===== config.mk =====
export PLATFORM = ihp-sg13g2
export DESIGN_NAME = score_bcd_converter
export DESIGN_NICKNAME = d
export VERILOG_FILES = /design/src/rtl/score_bcd_converter.sv
export SDC_FILE = /design/constraint.sdc
export NUM_CORES = 1
export LEC_CHECK = 0
export BUFFER_PORTS_ARGS = -buffer_cell sg13g2_buf_4
export CAP_MARGIN = 20
export CELL_PAD_IN_SITES_DETAIL_PLACEMENT = 0
export CELL_PAD_IN_SITES_GLOBAL_PLACEMENT = 1
export CORE_MARGIN = 24
export CORE_UTILIZATION = 49
export DETAILED_ROUTE_END_ITERATION = 8
export MAX_ROUTING_LAYER = Metal4
export PLACE_DENSITY = 0.86
export SLEW_MARGIN = 20
export SYNTH_ARGS = -nofsm -noshare
export SYNTH_HDL_FRONTEND = slang
export SYNTH_SLANG_ARGS = --single-unit

===== constraint.sdc =====
create_clock -name clk -period 3.1 [get_ports clk]
set_input_delay 0.155 -clock clk [delete_from_list [all_inputs] [get_ports clk]]
set_output_delay 0.155 -clock clk [all_outputs]
set_load 0.03 [all_outputs]

===== src/rtl/score_bcd_converter.sv =====
// score_bcd_converter
// Sequential binary-to-BCD converter for the on-screen score. It uses a
// shift-and-add-3 (double-dabble) engine that consumes one input bit per clock.
// The four digit outputs are loaded together on the final iteration, so the
// renderer only ever sees complete results.
//
// Handshake: ready is high exactly while the FSM is IDLE. A conversion is
// accepted on a rising edge where ready=1 and start=1, and `in` is sampled on
// that same edge only. start is ignored while busy. done_tick pulses high for
// one cycle, together with the new digits, 14 edges after acceptance.
module score_bcd_converter #(
   parameter int MAX_VALUE = 9999
) (
   input  logic        clk,
   input  logic        reset,
   input  logic        start,
   input  logic [13:0] in,
   output logic        ready,
   output logic        done_tick,
   output logic [3:0]  bcd3,
   output logic [3:0]  bcd2,
   output logic [3:0]  bcd1,
   output logic [3:0]  bcd0,
   output logic        dbg_state
);

   typedef enum logic {
      S_IDLE = 1'b0,
      S_OP   = 1'b1
   } state_t;

   localparam logic [13:0] MAX_CLAMP = 14'(MAX_VALUE);
   localparam logic [3:0]  N_BITS    = 4'd14;

   state_t      r_state;
   state_t      w_state_next;
   logic        w_load;
   logic        w_last;

   logic [13:0] r_bin_work;
   logic [15:0] r_bcd_work;
   logic [3:0]  r_n;
   logic [3:0]  r_bcd3;
   logic [3:0]  r_bcd2;
   logic [3:0]  r_bcd1;
   logic [3:0]  r_bcd0;
   logic        r_done_tick;

   logic [13:0] w_in_clamped;
   logic [15:0] w_bcd_adj;
   logic [29:0] w_shifted;

   // State register
   always_ff @(posedge clk or posedge reset) begin
      if (reset) begin
         r_state <= S_IDLE;
      end else begin
         r_state <= w_state_next;
      end
   end

   // Next-state logic and control strobes
   always_comb begin
      w_state_next = r_state;
      w_load       = 1'b0;
      w_last       = 1'b0;
      case (r_state)
         S_IDLE: begin
            if (start) begin
               w_load       = 1'b1;
               w_state_next = S_OP;
            end
         end
         S_OP: begin
            if (r_n == 4'd1) begin
               w_last       = 1'b1;
               w_state_next = S_IDLE;
            end
         end
         default: begin
            w_state_next = S_IDLE;
         end
      endcase
   end

   // Clamp the incoming score so the result always fits in four digits
   always_comb begin
      w_in_clamped = (in > MAX_CLAMP) ? MAX_CLAMP : in;
   end

   // Add-3 adjust on every digit that is 5 or more, digits independent
   always_comb begin
      w_bcd_adj = r_bcd_work;
      for (int d = 0; d < 4; d++) begin
         if (r_bcd_work[d*4 +: 4] >= 4'd5) begin
            w_bcd_adj[d*4 +: 4] = r_bcd_work[d*4 +: 4] + 4'd3;
         end
      end
      w_shifted = {w_bcd_adj, r_bin_work} << 1;
   end

   // Working registers: load on accept, shift once per OP cycle
   always_ff @(posedge clk or posedge reset) begin
      if (reset) begin
         r_bin_work <= '0;
         r_bcd_work <= '0;
         r_n        <= '0;
      end else if (w_load) begin
         r_bin_work <= w_in_clamped;
         r_bcd_work <= '0;
         r_n        <= N_BITS;
      end else if (r_state == S_OP) begin
         r_bin_work <= w_shifted[13:0];
         r_bcd_work <= w_shifted[29:14];
         r_n        <= r_n - 4'd1;
      end
   end

   // Output digits and completion pulse, updated only on the final iteration
   always_ff @(posedge clk or posedge reset) begin
      if (reset) begin
         r_bcd3      <= '0;
         r_bcd2      <= '0;
         r_bcd1      <= '0;
         r_bcd0      <= '0;
         r_done_tick <= 1'b0;
      end else begin
         r_done_tick <= 1'b0;
         if (w_last) begin
            r_bcd3      <= w_shifted[29:26];
            r_bcd2      <= w_shifted[25:22];
            r_bcd1      <= w_shifted[21:18];
            r_bcd0      <= w_shifted[17:14];
            r_done_tick <= 1'b1;
         end
      end
   end

   assign ready     = (r_state == S_IDLE);
   assign done_tick = r_done_tick;
   assign bcd3      = r_bcd3;
   assign bcd2      = r_bcd2;
   assign bcd1      = r_bcd1;
   assign bcd0      = r_bcd0;
   assign dbg_state = r_state;

endmodule


==> reports/metrics.yaml, run 1 <==
outcome:
  outcome: "finished clean"
drt:
  firstDrtPassIters: 4
  drc: 0
  viasPerCell: 6.03
  ant_nets: 0
  vias: 1971
  first_iter_violations: 110
  routed_wl_um: 7610
  routed-wl-metal4_um: 146
  wl_metal3_um: 3460
  wl_metal2_um: 4010
  routedWlPerCell_um: 23.3
setup_path:
  required_ps: 3220
  r2r_end: "bcd3[0]$_DFFE_PP0P_"
  crit_fanout: 8
  path_cells: "buf_1 > nand2b_2 > or4_1 > buf_1 > buf_1 > mux2_1"
  cpPeakStageDelay_ps: 280
  worst-path-buf-inv: 3
  worst_ep_arrival_time_ps: 1440
  r2r_cells: 6
  rrSetupSlack_ps: 1780
  r2r_start: "dbg_state$_DFF_PP0_"
  path_class: "reg -> reg"
  path_common_cell: "buf_1"
  endpoint_kind: "flop"
  worstSetupStartpointType: "flop"
  worst_path_max_delay_cell: "or4_1"
  crit_start: "dbg_state$_DFF_PP0_"
  crit_family: "buffers and inverters"
sta:
  max-slew-margin-rel: 0.904
  min_period_over_period: 0.425
  fmax_ghz: 0.759
  hold_viol_final: 0
  finClkSkew_ps: 4.00
  fin_crit_ps: 1320
  fin_setup_tns_ps: 0
  tightest_slew_ps: 240
  maxSlewViolCount: 0
  setup_violations: 0
  rsz0062_at_grt: "false"
  fanout_violations: 0
job:
  timing.max_cap.violations: 0
placement:
  dpl.hpwl_um: 6010
  placed_area_um2: 5030
  port_buffers: 35
  gp_congestion: 0.616
  dp.cells: 314
final_layout:
  nets: 342
  drive_above_1_share: 0.147
  syn2layout_area_growth_pct: 15.5
  nFillCells: 478
  antenna_cells: 0
  multi_input_area_um2: 1680
  instances_no_fill: 327
  stdcell_area_um2: 5180
  regArea_um2: 2550
worst_hold_path:
  min_path_type: "in -> reg"
  min_from: "in[1]"
  hold_depth: 3
  min_to: "r_bin_work[1]$_DFFE_PP0P_"
global_routing:
  grt_pass1_vias: 1996
  globalRouteOverflowTotal: 0
  grt_max_degree: 9
  grt_first_pass_wirelength_um: 12200
  grt_usage: 0.0754
  antenna_found_initial: 0
synth:
  syn_area_per_cell_um2: 16.9
  synth_comb_area_leader: "compound AO/OA/AOI/OAI gates"
  ys_seq_area_frac: 0.568
  synth-xor-area-share: 0.00971
  yosys_warnings: 1
  synth_area_um2: 4480
  synth_largest_area_cell: "dfrbpq_1"
  synth.area.mux_share: 0.0243
  synth.area.top_cells: "dfrbpq_1 (57%), o21ai_1 (11%), nand2_1 (7.0%)"
  synth_nets: 283
  synth-seq-cells: 52
  ys.flop_type: "dfrbpq_1"
  synth_top_area_frac: 0.568
  synth-compound-area-share: 0.176
  syn_inst: 266
  synth_cell_types: 28
  yosys.area_share.simple: 0.164
  yosysMostFrequentCell: "o21ai_1"
  synth_top_cells_by_count: "o21ai_1 (53), dfrbpq_1 (52), nand2_1 (43)"
clocking:
  cts_resized: 0
  clk_latency_ps: 230
  htree_levels: 3
  postCtsHoldBufs: 0
  postCtsSetupBuffers: 0
  numCtsBuffers: 9
  cts_max_path_buffers: 2
  numClockSinks: 52
  cts.clk_slew.worst_paths_ps: 50
  cts_tree: "done"
  cts_root_buf: "buf_4"
floorplan:
  num_rows: 24
  start_util: 0.517
  fp.dieW_um: 144
  io_pins: 36
  nWellTaps: 0
  die_area_um2: 20600
  die_h_um: 144
  coreArea_um2: 8670
pwr:
  p_per_area_nw_per_um2: 469
  peakVddDrop_v: 0.00253
  power_leakage_uw: 0.244
## cells in the final DEF (no fill, tap or decap)
cell and instances:
nor2_1 18, or2_1 5, nand3_1 6, o21ai_1 53, buf_4 44, nand2b_1 1
buf_1 25, xnor2_1 3, or4_1 1, nor2b_1 4, nand2b_2 1, and2_1 3
inv_1 21, and3_1 1, a221oi_1 1, dfrbpq_1 52, a21oi_1 14, nor2_2 1
a21o_1 2, nand4_1 1, nand2_1 43, inv_4 2, a22oi_1 13, nor4_1 1
mux2_1 6, nor3_1 5
## where the power goes
group | internal [µW] | switching, µW
Clock | 111 | 138
Combinational | 321 | 427
Sequential | 1290 | 140
Total | 1720 | 706
## metrics by stage
stage / hold slack (ps) / total power (µW) / setup WS (ps) / util
final: 81.8 / 2430 / 1780 / 0.598
after global routing: 47.1 / 2570 / 1690 / 0.598
after CTS: 65.1 / 2450 / 1780 / 0.598
after detailed placement: 280 / 2200 / 1780 / 0.580
after global placement: 275 / 2190 / 1800 / 0.580
after floorplan: 252 / 1940 / 1830 / -
## per-layer routing
| layer | global-route usage | part of all wire | vias up |
|---|---|---|---|
| Metal3 | 0.0893 | 0.45 | 27 |
| Metal2 | 0.133 | 0.53 | 875 |
| Metal5 | - | 0 | - |
| Metal4 | 0 | 0.019 | 0 |
| Metal1 | - | - | 1069 |
## how the worst max path moves through the flow
stage / to / slack (ps) / cells after the start
floorplan: bcd0[0]$_DFFE_PP0P_ / 1830 / 1
global placement: r_bcd_work[13]$_DFFE_PP0P_ / 1800 / 6
detailed placement: r_bcd_work[2]$_DFFE_PP0P_ / 1780 / 6
CTS: bcd3[0]$_DFFE_PP0P_ / 1780 / 6
global route: bcd3[0]$_DFFE_PP0P_ / 1690 / 6
finish: bcd3[0]$_DFFE_PP0P_ / 1780 / 6
## state kept, by name (all words and copies together) (netlist names)
signal / cells
bcd1: 4
done_tick: 1
bcd2: 4
r_bcd_work: 16
r_bin_work: 14
dbg_state: 1
bcd0: 4
bcd3: 4
r_n: 4
## kinds of logic after synthesis
family,count (synthesis)
AOI/OAI and AO/OA,83
xor gates and xnor gates,3
buffers and inverters,31
DFF,52
muxes,6
and+or+nand+nor,91
## worst reg2reg max path, stage delays in order (launching register included)
cell and delay, ps:
dfrbpq_1 200, buf_1 180, nand2b_2 80, or4_1 280
buf_1 160, buf_1 160, mux2_1 150
## layout make-up
class	instances	share of cell area
multi-input cells	183	0.324
inverters	19	0.0221
clock inverters	4	0.00420
flip-flops and latches	52	0.492
repair buffers	60	0.133
clock buffers	9	0.0252
Power figures use the tool's default switching activity.
==> inputs of run 2 (changes only) <==
--- a/config.mk
+++ b/config.mk
@@ -5,15 +5,16 @@
 export SDC_FILE = /design/constraint.sdc
 export NUM_CORES = 1
 export LEC_CHECK = 0
+export ABC_AREA = 1
 export BUFFER_PORTS_ARGS = -buffer_cell sg13g2_buf_4
 export CAP_MARGIN = 20
 export CELL_PAD_IN_SITES_DETAIL_PLACEMENT = 0
 export CELL_PAD_IN_SITES_GLOBAL_PLACEMENT = 1
 export CORE_MARGIN = 24
-export CORE_UTILIZATION = 49
+export CORE_UTILIZATION = 41
 export DETAILED_ROUTE_END_ITERATION = 8
 export MAX_ROUTING_LAYER = Metal4
-export PLACE_DENSITY = 0.86
+export PLACE_DENSITY = 0.77
 export SLEW_MARGIN = 20
 export SYNTH_ARGS = -nofsm -noshare
 export SYNTH_HDL_FRONTEND = slang
==> constraint.sdc (replaced) <==
create_clock -name clk -period 1.1 [get_ports clk]
set_input_delay 0.055 -clock clk [delete_from_list [all_inputs] [get_ports clk]]
set_output_delay 0.055 -clock clk [all_outputs]
set_load 0.03 [all_outputs]
==> run 2 against run 1 <==
Synthesized area up 1.3%. Routed wire length down 3.2%. First-iteration DRC count down 34%. Critical path type is now reg -> out. Register-to-register slack worse by 1600 ps. Via count down 5.5%. Highest routed layer unchanged. Combinational power rose to 3.2 times the previous value. Critical endpoint is now dbg_state. Flip-flop and latch count unchanged.
==> reports/metrics.yaml, run 2 <==
outcome:
  outcome: "finished clean"
synth:
  yosysMostFrequentCell: "nand2_1"
  synth_largest_area_cell: "dfrbpq_1"
  synth_cell_types: 23  # -18%
  synth_nets: 301  # +6.4%
  synth-compound-area-share: 0.0806  # -0.0953
  syn_area_per_cell_um2: 16.0  # -5.1%
  syn_inst: 284  # +6.8%
  yosys.area_share.simple: 0.237  # +0.0726
  synth_top_cells_by_count: "nand2_1 (98), dfrbpq_1 (52), inv_1 (26)"
  synth_comb_area_leader: "simple AND/OR/NAND/NOR gates"
  synth_top_area_frac: 0.561  # -0.00729
  synth-seq-cells: 52  # unchanged
  ys.flop_type: "dfrbpq_1"
  synth.area.top_cells: "dfrbpq_1 (56%), nand2_1 (16%), o21ai_1 (3.8%)"
  ys_seq_area_frac: 0.561  # -0.00729
  yosys_warnings: 1  # unchanged
  synth.area.mux_share: 0.0292  # +0.00488
  synth_area_um2: 4540  # +1.3%
  synth-xor-area-share: 0.0224  # +0.0127
placement:
  place_ws_ps: 119  # -1660 ps
  gp_congestion: 0.603  # -2.1%
  port_buffers: 35  # unchanged
  dpl.hpwl_um: 5950  # -1.1%
clocking:
  numClockSinks: 52  # unchanged
  clk_latency_ps: 240  # about the same
  cts_root_buf: "buf_4"
  htree_levels: 3  # unchanged
  cts.clk_slew.worst_paths_ps: 50  # about the same
  cts_tree: "done"
  cts_max_path_buffers: 2  # unchanged
  numCtsBuffers: 9  # unchanged
  postCtsSetupBuffers: 0  # unchanged
pwr:
  p_per_area_nw_per_um2: 1350  # +190%
  p_int_uw: 5070  # +190%
  p_sw_frac: 0.288  # -0.00271
  switchingPower_uw: 2050  # +190%
  power_leakage_uw: 0.369  # +51%
  total_power_uw: 7130  # +190%
  power_frac_comb: 0.333  # +0.025
  p_seq_frac: 0.568  # -0.021
  peakVddDrop_v: 0.0350  # +1300%
  power.share.clock: 0.099  # -0.004
final_layout:
  largest_reg_flops: 16  # unchanged
  final_common_cell: "nand2_1"
  drive_above_1_share: 0.188  # +0.0411
  antenna_cells: 0  # unchanged
  syn2layout_area_growth_pct: 16.3
  nFillCells: 632  # +32%
  layout_common_cells: "nand2_1 (98), dfrbpq_1 (51), buf_4 (45)"
  fin_util: 0.492  # -0.105
  top_regs: "r_bcd_work (16), r_bin_work (14)"
  nets: 361  # +5.6%
  regMostFlops: "r_bcd_work"
setup_path:
  endpoint_kind: "primary output"
  required_ps: 1040  # -2180 ps
  path_class: "reg -> out"
  worstSetupStartpointType: "flop"
  worst_ep_arrival_time_ps: 920  # -520 ps
  crit_fanout: 7  # -1
sta:
  setup_ws_ps: 122  # -1660 ps
  fanout_violations: 0  # unchanged
  setup_violations: 0  # unchanged
  max-slew-margin-rel: 0.901  # -0.00387
  hold_viol_final: 0  # unchanged
  tightest_slew_ps: 249  # +9.70 ps
  rsz0062_at_grt: "false"
  maxSlewViolCount: 0  # unchanged
  finClkSkew_ps: 3.58  # -0.421 ps
  min_period_over_period: 0.889
  fin_setup_tns_ps: 0  # unchanged
  fin_crit_ps: 978
  fmax_ghz: 1.02
global_routing:
  grt_pass1_vias: 2000  # +0.20%
  antenna_found_initial: 0  # unchanged
  grt_first_pass_wirelength_um: 11900  # -2.5%
  grt_usage: 0.0626  # -0.0128
  grt_max_degree: 9  # unchanged
  globalRouteOverflowTotal: 0  # unchanged
floorplan:
  nWellTaps: 0  # unchanged
  fp.dieW_um: 153  # +6.7%
  start_util: 0.423  # -0.0941
  die_h_um: 153  # +6.7%
  io_pins: 36  # unchanged
  num_rows: 27  # +13%
  die_area_um2: 23500  # +14%
  coreArea_um2: 10700  # +24%
job:
  timing.max_cap.violations: 0  # unchanged
drt:
  firstDrtPassIters: 4  # unchanged
  routedWlPerCell_um: 21.3  # -8.5%
  viasPerCell: 5.38  # -11%
  drc: 0  # unchanged
  routed_wl_um: 7370  # -3.2%
  first_iter_violations: 73  # -34%
  vias: 1862  # -5.5%
  ant_nets: 0  # unchanged
worst_hold_path:
  min_path_type: "in -> reg"
[run 2: metal layers]
layer   up-vias  track usage  wire length (µm)
Metal1     1064            -                 -
Metal3       16       0.0745              3270
Metal4        0            0                77
Metal2      782        0.110              4030
Metal5        -            -                 0
[run 2: worst max-delay path, stage by stage, from the launching register on]
cell and delay [ps]:
dfrbpq_2 220, buf_2 110, buf_2 120, buf_2 120, buf_4 120
[run 2: cell type report]
class	count	area (µm²)	area share
clock buffers	9	131	0.0247
multi-input cells	192	1670	0.317
inverters	29	172	0.0326
clock inverters	4	21.8	0.00412
flip-flops and latches	52	2550	0.483
repair buffers	60	733	0.139
[run 2: power groups by stage]
stage / registers (µW) / clock network, µW / logic (µW)
floorplan: 4250 / 0 / 1470
global placement: 4080 / 0 / 2380
detailed placement: 4090 / 0 / 2400
CTS: 4060 / 734 / 2420
global route: 4120 / 805 / 2680
finish: 4050 / 706 / 2370
[run 2: logic make-up (layout without fill, tap and decap cells)]
family	Yosys count	after routing
and+or+nand+nor	139	139
DFF	52	52
buffers and inverters	40	102
AOI/OAI and AO/OA	39	39
xor gates and xnor gates	7	7
muxes	7	7
[run 2: final timing paths]
check	from	to	slack (ps)	cells after the start
worst max-delay path	dbg_state$_DFF_PP0_	dbg_state	120	4
min in group asynchronous	reset	r_n[2]$_DFFE_PP0P_	90	2
worst max register to register	r_n[1]$_DFFE_PP0P_	bcd1[3]$_DFFE_PP0P_	150	6
worst min-delay path	in[13]	r_bin_work[13]$_DFFE_PP0P_	10	3
worst min register to register	r_bcd_work[0]$_DFFE_PP0P_	r_bcd_work[0]$_DFFE_PP0P_	300	2
max in group asynchronous	reset	r_bin_work[12]$_DFFE_PP0P_	660	4
[run 2: timing repair]
item | in CTS | in global routing
setup endpoints to repair | 1 | 2
resized for setup | 2 | 3
endpoints found under the hold margin | 1 | 0
hold buffers | 1 | 0
[run 2: per-stage QoR]
step,instances,hold slack [ps],instance area (µm²)
after floorplan,284,164,4540
after global placement,332,236,5100
after detailed placement,332,234,5100
after CTS,346,8.41,5280
after global routing,346,7.98,5280
final,346,13.9,5280
==> inputs of run 3 (changes only) <==
--- a/config.mk
+++ b/config.mk
@@ -11,10 +11,10 @@
 export CELL_PAD_IN_SITES_DETAIL_PLACEMENT = 0
 export CELL_PAD_IN_SITES_GLOBAL_PLACEMENT = 1
 export CORE_MARGIN = 24
-export CORE_UTILIZATION = 41
+export CORE_UTILIZATION = 42
+export CTS_BUF_LIST = sg13g2_buf_8
 export DETAILED_ROUTE_END_ITERATION = 8
-export MAX_ROUTING_LAYER = Metal4
-export PLACE_DENSITY = 0.77
+export PLACE_DENSITY = 0.79
 export SLEW_MARGIN = 20
 export SYNTH_ARGS = -nofsm -noshare
 export SYNTH_HDL_FRONTEND = slang
==> run 3 against run 2 <==
Die area down 1.6%. Worst hold slack better by 47 ps. Core utilization grew 3.3 points. Register-to-register slack barely moved. Via count fell by 0.32%. Non-clock buffer count grew 1. Global-route usage fell by 1.7 points. First-iteration DRC count fell by 16%. Critical endpoint unchanged. Largest cell class unchanged. Largest power group unchanged. Highest routed layer unchanged.
==> reports/metrics.yaml, run 3 (same netlist as run 2, synthesis figures left out) <==
clocking:
  cts.clk_slew.worst_paths_ps: 30  # -20 ps
  postCtsHoldBufs: 0  # -1
  numCtsBuffers: 9  # unchanged
  cts_root_buf: "buf_8"
  numClockSinks: 52  # unchanged
  cts_max_path_buffers: 2  # unchanged
  clk_latency_ps: 170  # -70 ps
  cts_tree: "done"
  htree_levels: 3  # unchanged
setup_path:
  r2r_cells: 6  # unchanged
  r2r_start: "dbg_state$_DFF_PP0_"
  worst_ep_arrival_time_ps: 910  # about the same
  rrSetupSlack_ps: 140  # about the same
  endpoint_kind: "primary output"
  worstSetupStartpointType: "flop"
  path_class: "reg -> out"
  worst_path_max_delay_cell: "dfrbpq_1"
  crit_fanout: 8  # +1
  cpPeakStageDelay_ps: 250  # +30 ps
  r2r_end: "r_bin_work[12]$_DFFE_PP0P_"
  required_ps: 1040  # about the same
  path_cells: "buf_1 > buf_2 > buf_4"
global_routing:
  antenna_found_initial: 0  # unchanged
  grt_pass1_vias: 2049  # +2.5%
  globalRouteOverflowTotal: 0  # unchanged
  grt_max_degree: 9  # unchanged
  grt_first_pass_wirelength_um: 12200  # +2.2%
  grt_usage: 0.0461  # -0.0165
floorplan:
  fp.dieW_um: 152  # -0.82%
  io_pins: 36  # unchanged
  die_area_um2: 23100  # -1.6%
  num_rows: 26  # -3.7%
  die_h_um: 152  # -0.82%
  start_util: 0.446  # +0.0224
  nWellTaps: 0  # unchanged
  coreArea_um2: 10200  # -5.0%
drt:
  first_iter_violations: 61  # -16%
  routed-wl-metal4_um: 33  # -57%
  routedWlPerCell_um: 21.3  # -0.26%
  wl_metal3_um: 3440  # +5.2%
  wl_metal2_um: 3900  # -3.1%
  ant_nets: 0  # unchanged
  vias: 1856  # -0.32%
  routed_wl_um: 7380  # about the same
  top_layer_used: "Metal4"
  viasPerCell: 5.35  # -0.61%
  drc: 0  # unchanged
  firstDrtPassIters: 4  # unchanged
sta:
  maxSlewViolCount: 0  # unchanged
  max-slew-margin-rel: 0.912  # +0.0118
  hold_viol_final: 0  # unchanged
  tightest_slew_ps: 220  # -29.7 ps
  rsz0062_at_grt: "false"
  finClkSkew_ps: 1.98  # -1.61 ps
  fmax_ghz: 1.04  # +1.5%
  fanout_violations: 0  # unchanged
  min_period_over_period: 0.876  # -0.0128
  fin_setup_tns_ps: 0  # unchanged
  setup_violations: 0  # unchanged
  fin_crit_ps: 964  # -14.1 ps
job:
  timing.max_cap.violations: 0  # unchanged
pwr:
  peakVddDrop_v: 0.00831  # -76%
  power_leakage_uw: 0.332  # -9.9%
  p_per_area_nw_per_um2: 1400  # +3.5%
final_layout:
  antenna_cells: 0  # unchanged
  final_common_cell: "nand2_1"
  layout_common_cells: "nand2_1 (98), dfrbpq_1 (52), buf_4 (35)"
  nets: 362  # +0.28%
  stdcell_area_um2: 5350  # +1.3%
  largest_reg_flops: 16  # unchanged
  drive_above_1_share: 0.176  # -0.0121
  regMostFlops: "r_bcd_work"
  syn2layout_area_growth_pct: 17.8
  top_regs: "r_bcd_work (16), r_bin_work (14)"
placement:
  placed_area_um2: 5110  # +0.18%
  port_buffers: 35  # unchanged
  dpl.hpwl_um: 5810  # -2.3%
  gp_congestion: 0.505  # -16%
worst_hold_path:
  min_from: "in[11]"
  min_path_type: "in -> reg"
  min_to: "r_bin_work[11]$_DFFE_PP0P_"
  hold_depth: 3  # unchanged
outcome:
  outcome: "finished clean"
run 3: cell types whose count changed in the layout (fill, tap and decap cells not counted), sizes merged:
cell and delta:
buf +2, dlygate4sd3 -1
run 3: how the worst max path moves through the flow:
stage / startpoint / to / slack, ps / cells after the start
global placement: dbg_state$_DFF_PP0_ / r_bin_work[6]$_DFFE_PP0P_ / 130 / 4
CTS: dbg_state$_DFF_PP0_ / dbg_state / 30 / 3
detailed placement: dbg_state$_DFF_PP0_ / r_bin_work[7]$_DFFE_PP0P_ / 130 / 4
global route: dbg_state$_DFF_PP0_ / r_bin_work[6]$_DFFE_PP0P_ / 30 / 4
floorplan: dbg_state$_DFF_PP0_ / r_bin_work[11]$_DFFE_PP0P_ / 140 / 7
finish: dbg_state$_DFF_PP0_ / dbg_state / 140 / 3
run 3: repair_timing:
item / in CTS / in global routing
endpoints found under the hold margin: 0 / 0
setup buffers: 0 / 0
setup endpoints to repair: 0 / 1
gates resized for setup: 0 / 1
run 3: layout make-up:
type | instances | area, µm²
clock inverter | 4 | 21.8
clock buffer | 9 | 212
multi-input combinational | 192 | 1670
sequential | 52 | 2550
timing repair buffer | 61 | 720
fill | 594 | 4840
inverter | 29 | 172
run 3: worst max-delay path: cells and delay by family (launching register included):
| family | cells | cell delay (ps) |
|---|---|---|
| DFF | 1 | 250 |
| buffers and inverters | 3 | 490 |
run 3: metrics by stage:
stage / worst slack, ps / util / cells / hold WS, ps / power [µW]
2_1_floorplan: 144 / - / 284 / 164 / 5730
3_3_place_gp: 135 / 0.502 / 334 / 239 / 6440
3_5_place_dp: 133 / 0.502 / 334 / 243 / 6480
4_1_cts: 32.3 / 0.525 / 347 / 51.4 / 7560
5_1_grt: 34.3 / 0.525 / 347 / 50.7 / 7970
6_report: 136 / 0.525 / 347 / 60.9 / 7470
run 3: layer usage:
metal	vias up	track usage
Metal5	-	0
Metal1	1065	-
Metal2	785	0.111
Metal3	6	0.0767
Metal4	0	0
run 3: where the power goes:
group | switching (µW) | total, µW | internal (µW)
Combinational | 1350 | 2340 | 995
Clock | 450 | 1060 | 613
Sequential | 298 | 4060 | 3760
Total | 2100 | 7470 | 5370
